===== config.mk =====
export PLATFORM = ihp-sg13g2
export DESIGN_NAME = dvfs_sequencer
export DESIGN_NICKNAME = d
export VERILOG_FILES = /design/src/rtl/dpmu_pkg.sv /design/src/rtl/dvfs_wait_timer.sv /design/src/rtl/dvfs_sequencer.sv
export SDC_FILE = /design/constraint.sdc
export NUM_CORES = 1
export LEC_CHECK = 0
export BUFFER_PORTS_ARGS = -buffer_cell sg13g2_buf_4
export CAP_MARGIN = 10
export CORE_AREA = 30 30 106 139
export DETAILED_ROUTE_END_ITERATION = 10
export DIE_AREA = 0 0 136 169
export GPL_ROUTABILITY_DRIVEN = 0
export PLACE_DENSITY = 0.8
export SLEW_MARGIN = 30
export SYNTH_ARGS = -nofsm -noshare
export SYNTH_HDL_FRONTEND = slang
export SYNTH_SLANG_ARGS = --single-unit

===== constraint.sdc =====
create_clock -name clk -period 1.9 [get_ports clk]
set_input_delay 0.095 -clock clk [delete_from_list [all_inputs] [get_ports clk]]
set_output_delay 0.095 -clock clk [all_outputs]
set_load 0.03 [all_outputs]

===== src/rtl/dpmu_pkg.sv =====
// Shared constants, reset codes and sequencer state encoding for the DVFS path.
// NDOM/VW/FW fix the bus layout; the *_DEF values are default wait lengths.
package dpmu_pkg;

  localparam int NDOM = 3;
  localparam int VW   = 2;
  localparam int FW   = 3;

  localparam logic [VW-1:0] V_RST = 2'd1;
  localparam logic [FW-1:0] F_RST = 3'd2;

  localparam int SETTLE_CYC_DEF = 16;
  localparam int LOCK_CYC_DEF   = 8;
  localparam int TMO_CYC_DEF    = 255;

  typedef enum logic [2:0] {
    ST_IDLE,
    ST_SCAN,
    ST_V_REQ,
    ST_V_SETTLE,
    ST_F_SET,
    ST_F_LOCK,
    ST_DONE
  } dvfs_state_t;

endpackage


===== src/rtl/dvfs_wait_timer.sv =====
// Loadable down-counter with a zero flag; counts down to zero and holds there.
// A load value of N-1 makes zero assert on the N-th cycle after the load edge.
module dvfs_wait_timer #(
  parameter int W = 8
) (
  input  logic         clk,
  input  logic         rst,
  input  logic         load,
  input  logic [W-1:0] load_val,
  output logic         zero
);

  logic [W-1:0] cnt;

  always_ff @(posedge clk or posedge rst) begin
    if (rst) begin
      cnt <= '0;
    end else if (load) begin
      cnt <= load_val;
    end else if (cnt != '0) begin
      cnt <= cnt - 1'b1;
    end
  end

  assign zero = (cnt == '0);

endmodule


===== src/rtl/dvfs_sequencer.sv =====
// Applies V/F target sets domain by domain, raising V before F and lowering F before V.
// One regulator request in flight at a time; new targets accepted only while idle.
module dvfs_sequencer
  import dpmu_pkg::*;
#(
  parameter int SETTLE_CYC = SETTLE_CYC_DEF,
  parameter int LOCK_CYC   = LOCK_CYC_DEF,
  parameter int TMO_CYC    = TMO_CYC_DEF
) (
  input  logic                 clk,
  input  logic                 rst,
  input  logic                 tgt_valid,
  output logic                 tgt_ready,
  input  logic [NDOM*VW-1:0]   tgt_v,
  input  logic [NDOM*FW-1:0]   tgt_f,
  output logic                 vreg_req,
  output logic [1:0]           vreg_dom,
  output logic [VW-1:0]        vreg_code,
  input  logic                 vreg_ack,
  output logic [NDOM*VW-1:0]   cur_v,
  output logic [NDOM*FW-1:0]   cur_f,
  output logic                 busy,
  output logic                 err
);

  localparam int CYC_MAX = (TMO_CYC > SETTLE_CYC) ?
                           ((TMO_CYC > LOCK_CYC) ? TMO_CYC : LOCK_CYC) :
                           ((SETTLE_CYC > LOCK_CYC) ? SETTLE_CYC : LOCK_CYC);
  localparam int CW = (CYC_MAX > 1) ? $clog2(CYC_MAX) : 1;
  localparam logic [CW-1:0] SETTLE_LD = CW'(SETTLE_CYC - 1);
  localparam logic [CW-1:0] LOCK_LD   = CW'(LOCK_CYC - 1);
  localparam logic [CW-1:0] TMO_LD    = CW'(TMO_CYC - 1);
  localparam logic [1:0]    LAST_DOM  = 2'(NDOM - 1);

  dvfs_state_t state, state_nxt;

  logic [1:0]         d;
  logic [NDOM*VW-1:0] tv_q;
  logic [NDOM*FW-1:0] tf_q;
  logic [VW-1:0]      code_q;
  logic [VW-1:0]      tv_d, cv_d;
  logic [FW-1:0]      tf_d, cf_d;
  logic               tmr_load, tmr_zero;
  logic [CW-1:0]      tmr_val;

  assign tv_d = tv_q[int'(d)*VW +: VW];
  assign cv_d = cur_v[int'(d)*VW +: VW];
  assign tf_d = tf_q[int'(d)*FW +: FW];
  assign cf_d = cur_f[int'(d)*FW +: FW];

  // One timer serves the ack timeout, the regulator settle and the PLL lock waits.
  dvfs_wait_timer #(.W(CW)) u_timer (
    .clk      (clk),
    .rst      (rst),
    .load     (tmr_load),
    .load_val (tmr_val),
    .zero     (tmr_zero)
  );

  always_ff @(posedge clk or posedge rst) begin
    if (rst) begin
      state <= ST_IDLE;
    end else begin
      state <= state_nxt;
    end
  end

  always_comb begin
    state_nxt = state;
    tmr_load  = 1'b0;
    tmr_val   = '0;
    case (state)
      ST_IDLE: if (tgt_valid) state_nxt = ST_SCAN;
      ST_SCAN: begin
        if (tv_d > cv_d || (tf_d == cf_d && tv_d < cv_d)) begin
          state_nxt = ST_V_REQ;
          tmr_load  = 1'b1;
          tmr_val   = TMO_LD;
        end else if (tf_d != cf_d) begin
          state_nxt = ST_F_SET;
        end else if (d == LAST_DOM) begin
          state_nxt = ST_DONE;
        end
      end
      ST_V_REQ: begin
        if (vreg_ack) begin
          state_nxt = ST_V_SETTLE;
          tmr_load  = 1'b1;
          tmr_val   = SETTLE_LD;
        end else if (tmr_zero) begin
          state_nxt = ST_DONE;
        end
      end
      ST_V_SETTLE: if (tmr_zero) state_nxt = ST_SCAN;
      ST_F_SET: begin
        state_nxt = ST_F_LOCK;
        tmr_load  = 1'b1;
        tmr_val   = LOCK_LD;
      end
      ST_F_LOCK: if (tmr_zero) state_nxt = ST_SCAN;
      ST_DONE:   state_nxt = ST_IDLE;
      default:   state_nxt = ST_IDLE;
    endcase
  end

  always_ff @(posedge clk or posedge rst) begin
    if (rst) begin
      d      <= '0;
      tv_q   <= '0;
      tf_q   <= '0;
      code_q <= '0;
      cur_v  <= {NDOM{V_RST}};
      cur_f  <= {NDOM{F_RST}};
      err    <= 1'b0;
    end else begin
      case (state)
        ST_IDLE: begin
          if (tgt_valid) begin
            tv_q <= tgt_v;
            tf_q <= tgt_f;
            err  <= 1'b0;
            d    <= '0;
          end
        end
        ST_SCAN: begin
          if (tv_d > cv_d) begin
            code_q <= cv_d + 1'b1;
          end else if (tf_d == cf_d) begin
            if (tv_d < cv_d) begin
              code_q <= cv_d - 1'b1;
            end else if (d != LAST_DOM) begin
              d <= d + 1'b1;
            end
          end
        end
        ST_V_REQ: begin
          if (vreg_ack) begin
            cur_v[int'(d)*VW +: VW] <= code_q;
          end else if (tmr_zero) begin
            err <= 1'b1;
          end
        end
        ST_F_SET: cur_f[int'(d)*FW +: FW] <= tf_d;
        default: ;
      endcase
    end
  end

  // Request is decoded from state so an async reset drops it without a clock edge.
  always_comb begin
    tgt_ready = (state == ST_IDLE);
    busy      = (state != ST_IDLE);
    vreg_req  = (state == ST_V_REQ);
    vreg_dom  = vreg_req ? d : 2'd0;
    vreg_code = vreg_req ? code_q : '0;
  end

endmodule


==> metrics.cfg, run 1 <==
[status]
status = complete, no violations

[grt]
grt-ovfl-total = 0
grt_pass1_vias = 1805
antenna_found_initial = 0
grt_pass1_wl_um = 11900
grt_max_degree = 9
grt_use_total_pct = 4.69

[clock_network]
cts.path.max_buffers = 2
clk_latency_ns = 0.22
cts_tree = done
htreeDepth = 3
clk_pin_slew_ns = 0.05
cts_made_buffers = 9
cts_sinks = 46
cts_root_buf = buf_4
post-cts-setup-buffer-count = 0
cts_resized = 0
hold_buffers = 0

[power]
swShare_pct = 26.1
pwr-share-clk_pct = 10.7
seq_power_share_pct = 57.8
p_int_w = 0.00257
combPwrFrac_pct = 31.5
power_density_mw_per_mm2 = 674
leakage_nw = 204
peakVddDrop_v = 0.00666
power.switching_w = 0.000904

[drt]
viasPerCell = 6.03
drc = 0
dr.pass1.iters = 4
vias = 1744
wl_metal2_um = 4370
wl_metal3_um = 3030
routed-wl-metal4_um = 238
ant_nets = 0
drt_iter0_drc = 77
routedWlPerCell_um = 26.5
wirelength_um = 7650

[synth]
synth_cell_types = 35
yosys_warnings = 1
synth-seq-area-share_pct = 50.6
yosys.area.top_type = dfrbpq_1
dominantRegCellSynth = dfrbpq_1
ys_ff_latch = 46
synth_area_mm2 = 0.00445
synth_area_leaders = dfrbpq_1 51%, mux2_1 13%, o21ai_1 3.7%, mux2_2 2.7%, xor2_1 2.3%
syn_inst = 230
synth_top_area_share_pct = 50.6
synth_fp_nets = 249
avgSynthCellArea_um2 = 19.4

[die]
coreArea_mm2 = 0.00798
die_w_um = 136
initial_core_util_pct = 55.8
num_rows = 28
ios = 42
dieArea_mm2 = 0.0230
tap-cell-count = 0
fp.dieH_um = 169

[cells_and_area]
post-route-cell-area_mm2 = 0.00515
nets = 308
drive_above_1_share_pct = 23.9
area_growth_pct = 15.6
regArea_mm2 = 0.00225
multi_input_area_mm2 = 0.00197
fillers = 412
num_antenna_cells = 0
mostFrequentLayoutCell = buf_4
final_cell_mix = 50 x buf_4, 46 x dfrbpq_1, 32 x mux2_1
final_util_pct = 64.6

[placement]
dpl.hpwl_um = 6360
postPlaceCellArea_mm2 = 0.00501
io_buffers = 41

[timing]
slew_headroom_pct = 86.7
drv_fanout = 0
fmax_mhz = 632
hold_violations = 0
tightest_slew_ns = 0.332
timing.final.crit_period_ns = 1.58
slew_violations = 0
rsz0062_at_grt = no
setup_viol = 0
fin_skew_ns = 0.00802
whs_ns = 0.0339
finalSetupTns_ns = 0
finalCritPeriodShare_pct = 83.3

[worst_setup_path]
startpoint_type = register
worst-setup-path-type = register to register
endpoint_kind = register
cp_max_fo = 8
crit_arrival_ns = 1.69
required_ns = 2.01

[run]
cap_violations = 0

[worst_hold_path]
holdCritPathClass = input port to register

metrics by stage:
stage / instances / worst slack, ns / power (W)
2_1_floorplan: 230 / 0.567 / 0.00286
3_3_place_gp: 278 / 0.381 / 0.00310
3_5_place_dp: 278 / 0.324 / 0.00313
4_1_cts: 289 / 0.313 / 0.00349
5_1_grt: 289 / 0.195 / 0.00365
6_report: 289 / 0.318 / 0.00347
area by class of cell:
type / instances / area share [%]
inverters: 14 / 1.52
clock buffers: 9 / 2.54
multi-input cells: 162 / 38.2
flip-flops and latches: 46 / 43.8
clock inverters: 2 / 0.211
repair buffers: 56 / 13.7
Yosys cell counts (2+ instances only):
library cell  count
a21oi_1           6
a221oi_1          4
a22oi_1           4
and2_1           11
buf_1             2
buf_8             3
dfrbpq_1         46
inv_1            13
mux2_1           32
mux2_2            6
nand2_1          12
nand2_2           2
nand2b_1          7
nand3_1           5
nand3b_1          3
nor2_1            7
nor2b_1          11
nor3_1            8
nor3_2            3
o21ai_1          18
or2_2             2
xnor2_1           6
xor2_1            7
registers in the layout, summed over array words and instances, names as in the netlist:
| name | flops |
|---|---|
| u_timer.cnt | 8 |
| code_q | 2 |
| err | 1 |
| d | 2 |
| state | 3 |
| tv_q | 6 |
| tf_q | 9 |
| cur_f | 9 |
| cur_v | 6 |
power groups by stage:
stage               Combinational, W  Clock, W  Sequential [W]
finish                       0.00109  0.000371         0.00201
global route                 0.00120  0.000416         0.00204
floorplan                   0.000871         0         0.00199
detailed placement           0.00110         0         0.00203
global placement             0.00108         0         0.00202
CTS                          0.00110  0.000381         0.00201
layer usage:
metal | up-vias | global-route usage, % | part of all wire [%]
Metal5 | - | 0 | 0.10
Metal4 | 4 | 0.355 | 3.1
Metal3 | 39 | 7.21 | 40
Metal2 | 752 | 11.7 | 57
Metal1 | 949 | - | -
critical path: stages, from the launching register on:
cell and delay [ns]:
dfrbpq_1 0.20, buf_1 0.16, mux2_2 0.21, mux2_2 0.17, or2_1 0.13, a221oi_1 0.18
o21ai_1 0.16, buf_1 0.17, and2_1 0.09
final timing paths:
kind / from / to / slack [ns] / depth (start not counted)
worst max register to register: d[0] / u_timer.cnt[0] / 0.32 / 8
worst min-delay path: tgt_valid / err / 0.03 / 2
worst max-delay path: d[0] / u_timer.cnt[0] / 0.32 / 8
max in group asynchronous: rst / cur_f[4] / 1.19 / 4
min in group asynchronous: rst / tv_q[1] / 0.24 / 2
worst min register to register: err / err / 0.30 / 2
kinds of logic after synthesis:
logic type	Yosys count	synth area share, %
AOI/OAI and AO/OA	34	7.78
xor gates and xnor gates	13	4.24
buffers and inverters	22	5.21
DFF	46	50.6
muxes	38	15.7
and+or+nand+nor	77	16.5
Note: power is estimated with default switching activity, not from simulation.
==> run 2: changes to the inputs <==
Clock period 1.9 ns to 1.6 ns, I/O delays scaled along.
==> run 2 against run 1 <==
Against the previous run:
- worst setup slack lost 0.22 ns
- critical endpoint is now code_q[0]
- register-to-register slack lost 0.22 ns
- critical path type unchanged
- die area unchanged
==> metrics.cfg, run 2 (synthesized netlist as in run 1, its figures left out) <==
[worst_setup_path]
endpoint_kind = register
critPathLaunch = d[0]
required_ns = 1.71
crit_arrival_ns = 1.61
endpoint = code_q[0]
reg2reg_from = d[0]
r2r_slack_ns = 0.1
worst-setup-path-type = register to register
worstReg2RegEnd = code_q[0]
cp_max_fo = 8
r2r_cells = 8
startpoint_type = register

[timing]
fmax_mhz = 666
rsz0062_at_grt = no
slew_headroom_pct = 86.9
finalCritPeriodShare_pct = 93.9
slew_violations = 0
fin_ws_ns = 0.0983
drv_fanout = 0
setup_viol = 0
hold_violations = 0
fin_skew_ns = 0.00406
tightest_slew_ns = 0.328
timing.final.crit_period_ns = 1.50

[drt]
drt_iter0_drc = 103
dr.pass1.iters = 4
routed-wl-metal4_um = 160
wirelength_um = 7760
vias = 1762
wl_metal3_um = 3000
wl_metal2_um = 4610
drc = 0
viasPerCell = 5.95
routedWlPerCell_um = 26.2
ant_nets = 0

[placement]
place_inst = 280
place_ws_ns = -0.00942
dpl.hpwl_um = 6400
io_buffers = 41

[clock_network]
cts_made_buffers = 9
clk_latency_ns = 0.23
cts_tree = done
cts_root_buf = buf_4
cts_sinks = 46
htreeDepth = 3
clk_pin_slew_ns = 0.04
cts.path.max_buffers = 2
hold_buffers = 0

[cells_and_area]
final_cell_mix = 52 x buf_4, 46 x dfrbpq_1, 32 x mux2_1
stdcell_count = 296
mostFrequentLayoutCell = buf_4
num_antenna_cells = 0
drive_above_1_share_pct = 25.3
reg_top3 = cur_f x9, tf_q x9, u_timer.cnt x8
nets = 315
area_growth_pct = 17.2

[die]
num_rows = 28
coreArea_mm2 = 0.00798
tap-cell-count = 0
fp.dieH_um = 169
dieArea_mm2 = 0.0230
die_w_um = 136
initial_core_util_pct = 55.8
ios = 42

[power]
power_density_mw_per_mm2 = 797
peakVddDrop_v = 0.00637
leakage_nw = 202

[worst_hold_path]
hp-start = tgt_valid
holdCritPathClass = input port to register

[grt]
grt-ovfl-total = 0
grt_max_degree = 9
grt_use_total_pct = 4.82
grt_pass1_wl_um = 11900
antenna_found_initial = 0
grt_pass1_vias = 1775

[run]
cap_violations = 0

[status]
status = complete, no violations

## run 2: cell types whose count changed in the layout (fill, tap and decap cells not counted)
cell   previous run  this run
buf_2             2         6
buf_4            50        52
buf_1            13        14
## run 2: per-layer routing
layer,part of all wire (%),vias up,GRT usage [%]
Metal2,59,765,13.0
Metal5,0,-,0
Metal1,-,963,-
Metal4,2.1,0,0
Metal3,39,34,6.88
## run 2: final cells by class
| cell class | count | area, um2 |
|---|---|---|
| sequential | 46 | 2250 |
| fill | 407 | 2750 |
| inverter | 14 | 78.0 |
| clock buffer | 9 | 131 |
| timing repair buffer | 63 | 780 |
| clock inverter | 2 | 10.9 |
| multi-input combinational | 162 | 1970 |
## run 2: what timing repair did
action,CTS,global route
setup buffers,2,3
setup endpoints to repair,3,11
pin swaps,1,2
resized for setup,1,0
## run 2: worst min-delay path by stage
stage	end	depth (start not counted)
2_1_floorplan	err	1
4_1_cts	err	2
3_3_place_gp	err	2
3_5_place_dp	err	2
6_report	err	2
5_1_grt	err	2
## run 2: power breakdown
part / switching [W] / internal, W
clock: 0.000229 / 0.000210
combinational: 0.000614 / 0.000713
sequential: 0.000246 / 0.00215
## run 2: worst max-delay path, cell delays in order, from the launching register on
cell      delay (ns)
dfrbpq_1        0.29
buf_2           0.18
mux2_1          0.18
a22oi_1         0.10
xor2_1          0.15
a221oi_1        0.07
o21ai_1         0.14
buf_2           0.12
mux2_1          0.15
## run 2: per-stage QoR
step / util (%) / power [W] / setup TNS (ns) / hold WS (ns) / area, um2
after floorplan: - / 0.00340 / 0 / 0.152 / 4450
after global placement: 63.1 / 0.00368 / 0 / 0.250 / 5030
after global routing: 65.5 / 0.00436 / 0 / 0.00204 / 5220
after detailed placement: 63.1 / 0.00372 / -0.00942 / 0.259 / 5030
final: 65.5 / 0.00416 / 0 / 0.0168 / 5220
after CTS: 65.1 / 0.00418 / 0 / 0.00904 / 5190
==> run 3: changes to the inputs <==
Settings changed: ABC_AREA set to 1, PLACE_DENSITY 0.8 to 0.79.
==> run 3 against run 2 <==
Against the previous run:
- synthesized cell count up 27%
- routed wire length increased by 1.0%
- combinational power is 54% higher
- power is 19% higher
- non-clock buffer count grew 4
- utilization rose by 0.41 points
- via count up 12%
- highest routed layer unchanged
==> metrics.cfg, run 3 <==
[cells_and_area]
reg_top3 = cur_f x9, tf_q x9, u_timer.cnt x8
area_growth_pct = 20.0
fillers = 434
drive_above_1_share_pct = 20.0
mostFrequentLayoutCell = nand2_1
num_antenna_cells = 0
nets = 384
final_cell_mix = 81 x nand2_1, 51 x buf_4, 46 x dfrbpq_1
stdcell_count = 365

[timing]
fmax_mhz = 668
finalCritPeriodShare_pct = 93.6
timing.final.crit_period_ns = 1.50
slew_headroom_pct = 89.9
setup_viol = 0
fin_skew_ns = 0.00464
tightest_slew_ns = 0.252
finalSetupTns_ns = 0
slew_violations = 0
hold_violations = 0
fin_ws_ns = 0.103
drv_fanout = 0

[worst_setup_path]
cp_max_fo = 7
startpoint_type = register
endpoint_kind = register
worst-setup-path-type = register to register
worstReg2RegEnd = state[1]
r2r_slack_ns = 0.10
r2r_cells = 15
crit_arrival_ns = 1.61
required_ns = 1.72
reg2reg_from = d[1]
critPathLaunch = d[1]
endpoint = state[1]

[power]
leakage_nw = 197
peakVddDrop_v = 0.0173
power_density_mw_per_mm2 = 942

[clock_network]
cts_root_buf = buf_4
cts_sinks = 46
clk_latency_ns = 0.23
clk_pin_slew_ns = 0.05
cts.path.max_buffers = 2
cts_made_buffers = 9
htreeDepth = 3
cts_tree = done

[grt]
grt-ovfl-total = 0
grt_use_total_pct = 4.76
grt_pass1_wl_um = 11900
antenna_found_initial = 0
grt_max_degree = 9
grt_pass1_vias = 1936

[synth]
yosys_warnings = 1
ys_ff_latch = 46
synth_area_mm2 = 0.00438
synth_fp_nets = 311
post-synth-top-count-cell = nand2_1
avgSynthCellArea_um2 = 15.0
yosys.area.top_type = dfrbpq_1
synth_top_area_share_pct = 51.5
synth-seq-area-share_pct = 51.5
dominantRegCellSynth = dfrbpq_1
synth_area_leaders = dfrbpq_1 51%, nand2_1 13%, o21ai_1 5.8%, inv_1 4.1%, nand3_1 3.9%
syn_inst = 292
synth_common_cells = 81 x nand2_1, 46 x dfrbpq_1, 33 x inv_1, 28 x o21ai_1
synth_cell_types = 23

[drt]
vias = 1978
top_layer = Metal4
routedWlPerCell_um = 21.5
wirelength_um = 7840
viasPerCell = 5.42
wl_metal2_um = 4420
ant_nets = 0
wl_metal3_um = 3220
dr.pass1.iters = 4
drt_iter0_drc = 86
routed-wl-metal4_um = 209
drc = 0

[status]
status = complete, no violations

[die]
num_rows = 28
initial_core_util_pct = 54.9
die_w_um = 136
coreArea_mm2 = 0.00798
fp.dieH_um = 169
ios = 42
dieArea_mm2 = 0.0230
tap-cell-count = 0

[placement]
dpl.hpwl_um = 6580
place_ws_ns = 0.0748
place_inst = 348
io_buffers = 41

[worst_hold_path]
holdCritPathClass = input port to register

[run]
cap_violations = 0

-- run 3: worst min-delay path by stage --
stage	cells past startpoint	slack, ns	end	start
4_1_cts	3	0.005	tf_q[4]	tgt_f[4]
3_5_place_dp	3	0.25	tf_q[4]	tgt_f[4]
2_1_floorplan	2	0.18	tf_q[0]	tgt_f[0]
5_1_grt	3	0.004	tf_q[0]	tgt_f[0]
6_report	3	0.01	tf_q[8]	tgt_f[8]
3_3_place_gp	3	0.25	tf_q[4]	tgt_f[4]
-- run 3: kinds of logic after synthesis --
group	Yosys count	share of synthesized area, %
compound gates	41	8.70
simple gates	149	27.8
xor+xnor	8	2.65
mux	7	2.90
flops	46	51.5
buf+inv	41	6.55
-- run 3: power by group --
| part | switching (W) | internal, W |
|---|---|---|
| Combinational | 0.00120 | 0.000848 |
| Clock | 0.000231 | 0.000210 |
| Sequential | 0.000203 | 0.00225 |
-- run 3: layout make-up --
type                            count  area, um2  share of cell area (%)
Inverter                           36        201                    3.83
Clock inverter                      2       10.9                   0.207
Clock buffer                        9        131                    2.49
Multi-Input combinational cell    205       1840                    35.0
Timing Repair Buffer               67        818                    15.6
Sequential cell                    46       2250                    42.9
-- run 3: stage by stage --
| step | hold WS [ns] | area (um2) | util [%] | total power (W) |
|---|---|---|---|---|
| 5_1_grt | 0.00360 | 5250 | 65.9 | 0.00525 |
| 3_5_place_dp | 0.246 | 5030 | 63.1 | 0.00451 |
| 2_1_floorplan | 0.179 | 4380 | - | 0.00398 |
| 4_1_cts | 0.00486 | 5180 | 64.9 | 0.00495 |
| 6_report | 0.0125 | 5250 | 65.9 | 0.00495 |
| 3_3_place_gp | 0.246 | 5030 | 63.1 | 0.00445 |
-- run 3: what timing repair did --
action	in CTS	in global routing
hold endpoints to repair	0	3
endpoints found under the setup margin	0	10
setup buffers	0	3
gates resized for setup	0	0
hold buffers	0	3
-- run 3: layer usage --
layer,global-route usage [%],vias to the layer above
Metal1,-,1115
Metal2,12.1,829
Metal3,7.38,34
Metal4,0,0
Metal5,0,-
-- run 3: worst max-delay path: stages (launching register included) --
cell      delay (ns)
dfrbpq_1        0.24
inv_2           0.08
nor2_2          0.13
buf_1           0.14
a21oi_1         0.08
nand2_1         0.06
nand2_1         0.07
nand2_2         0.05
nand2b_2        0.07
nand2_2         0.05
nand2_2         0.07
nand3_1         0.07
buf_4           0.11
nand2_2         0.06
nand2_1         0.04
nand2_1         0.04
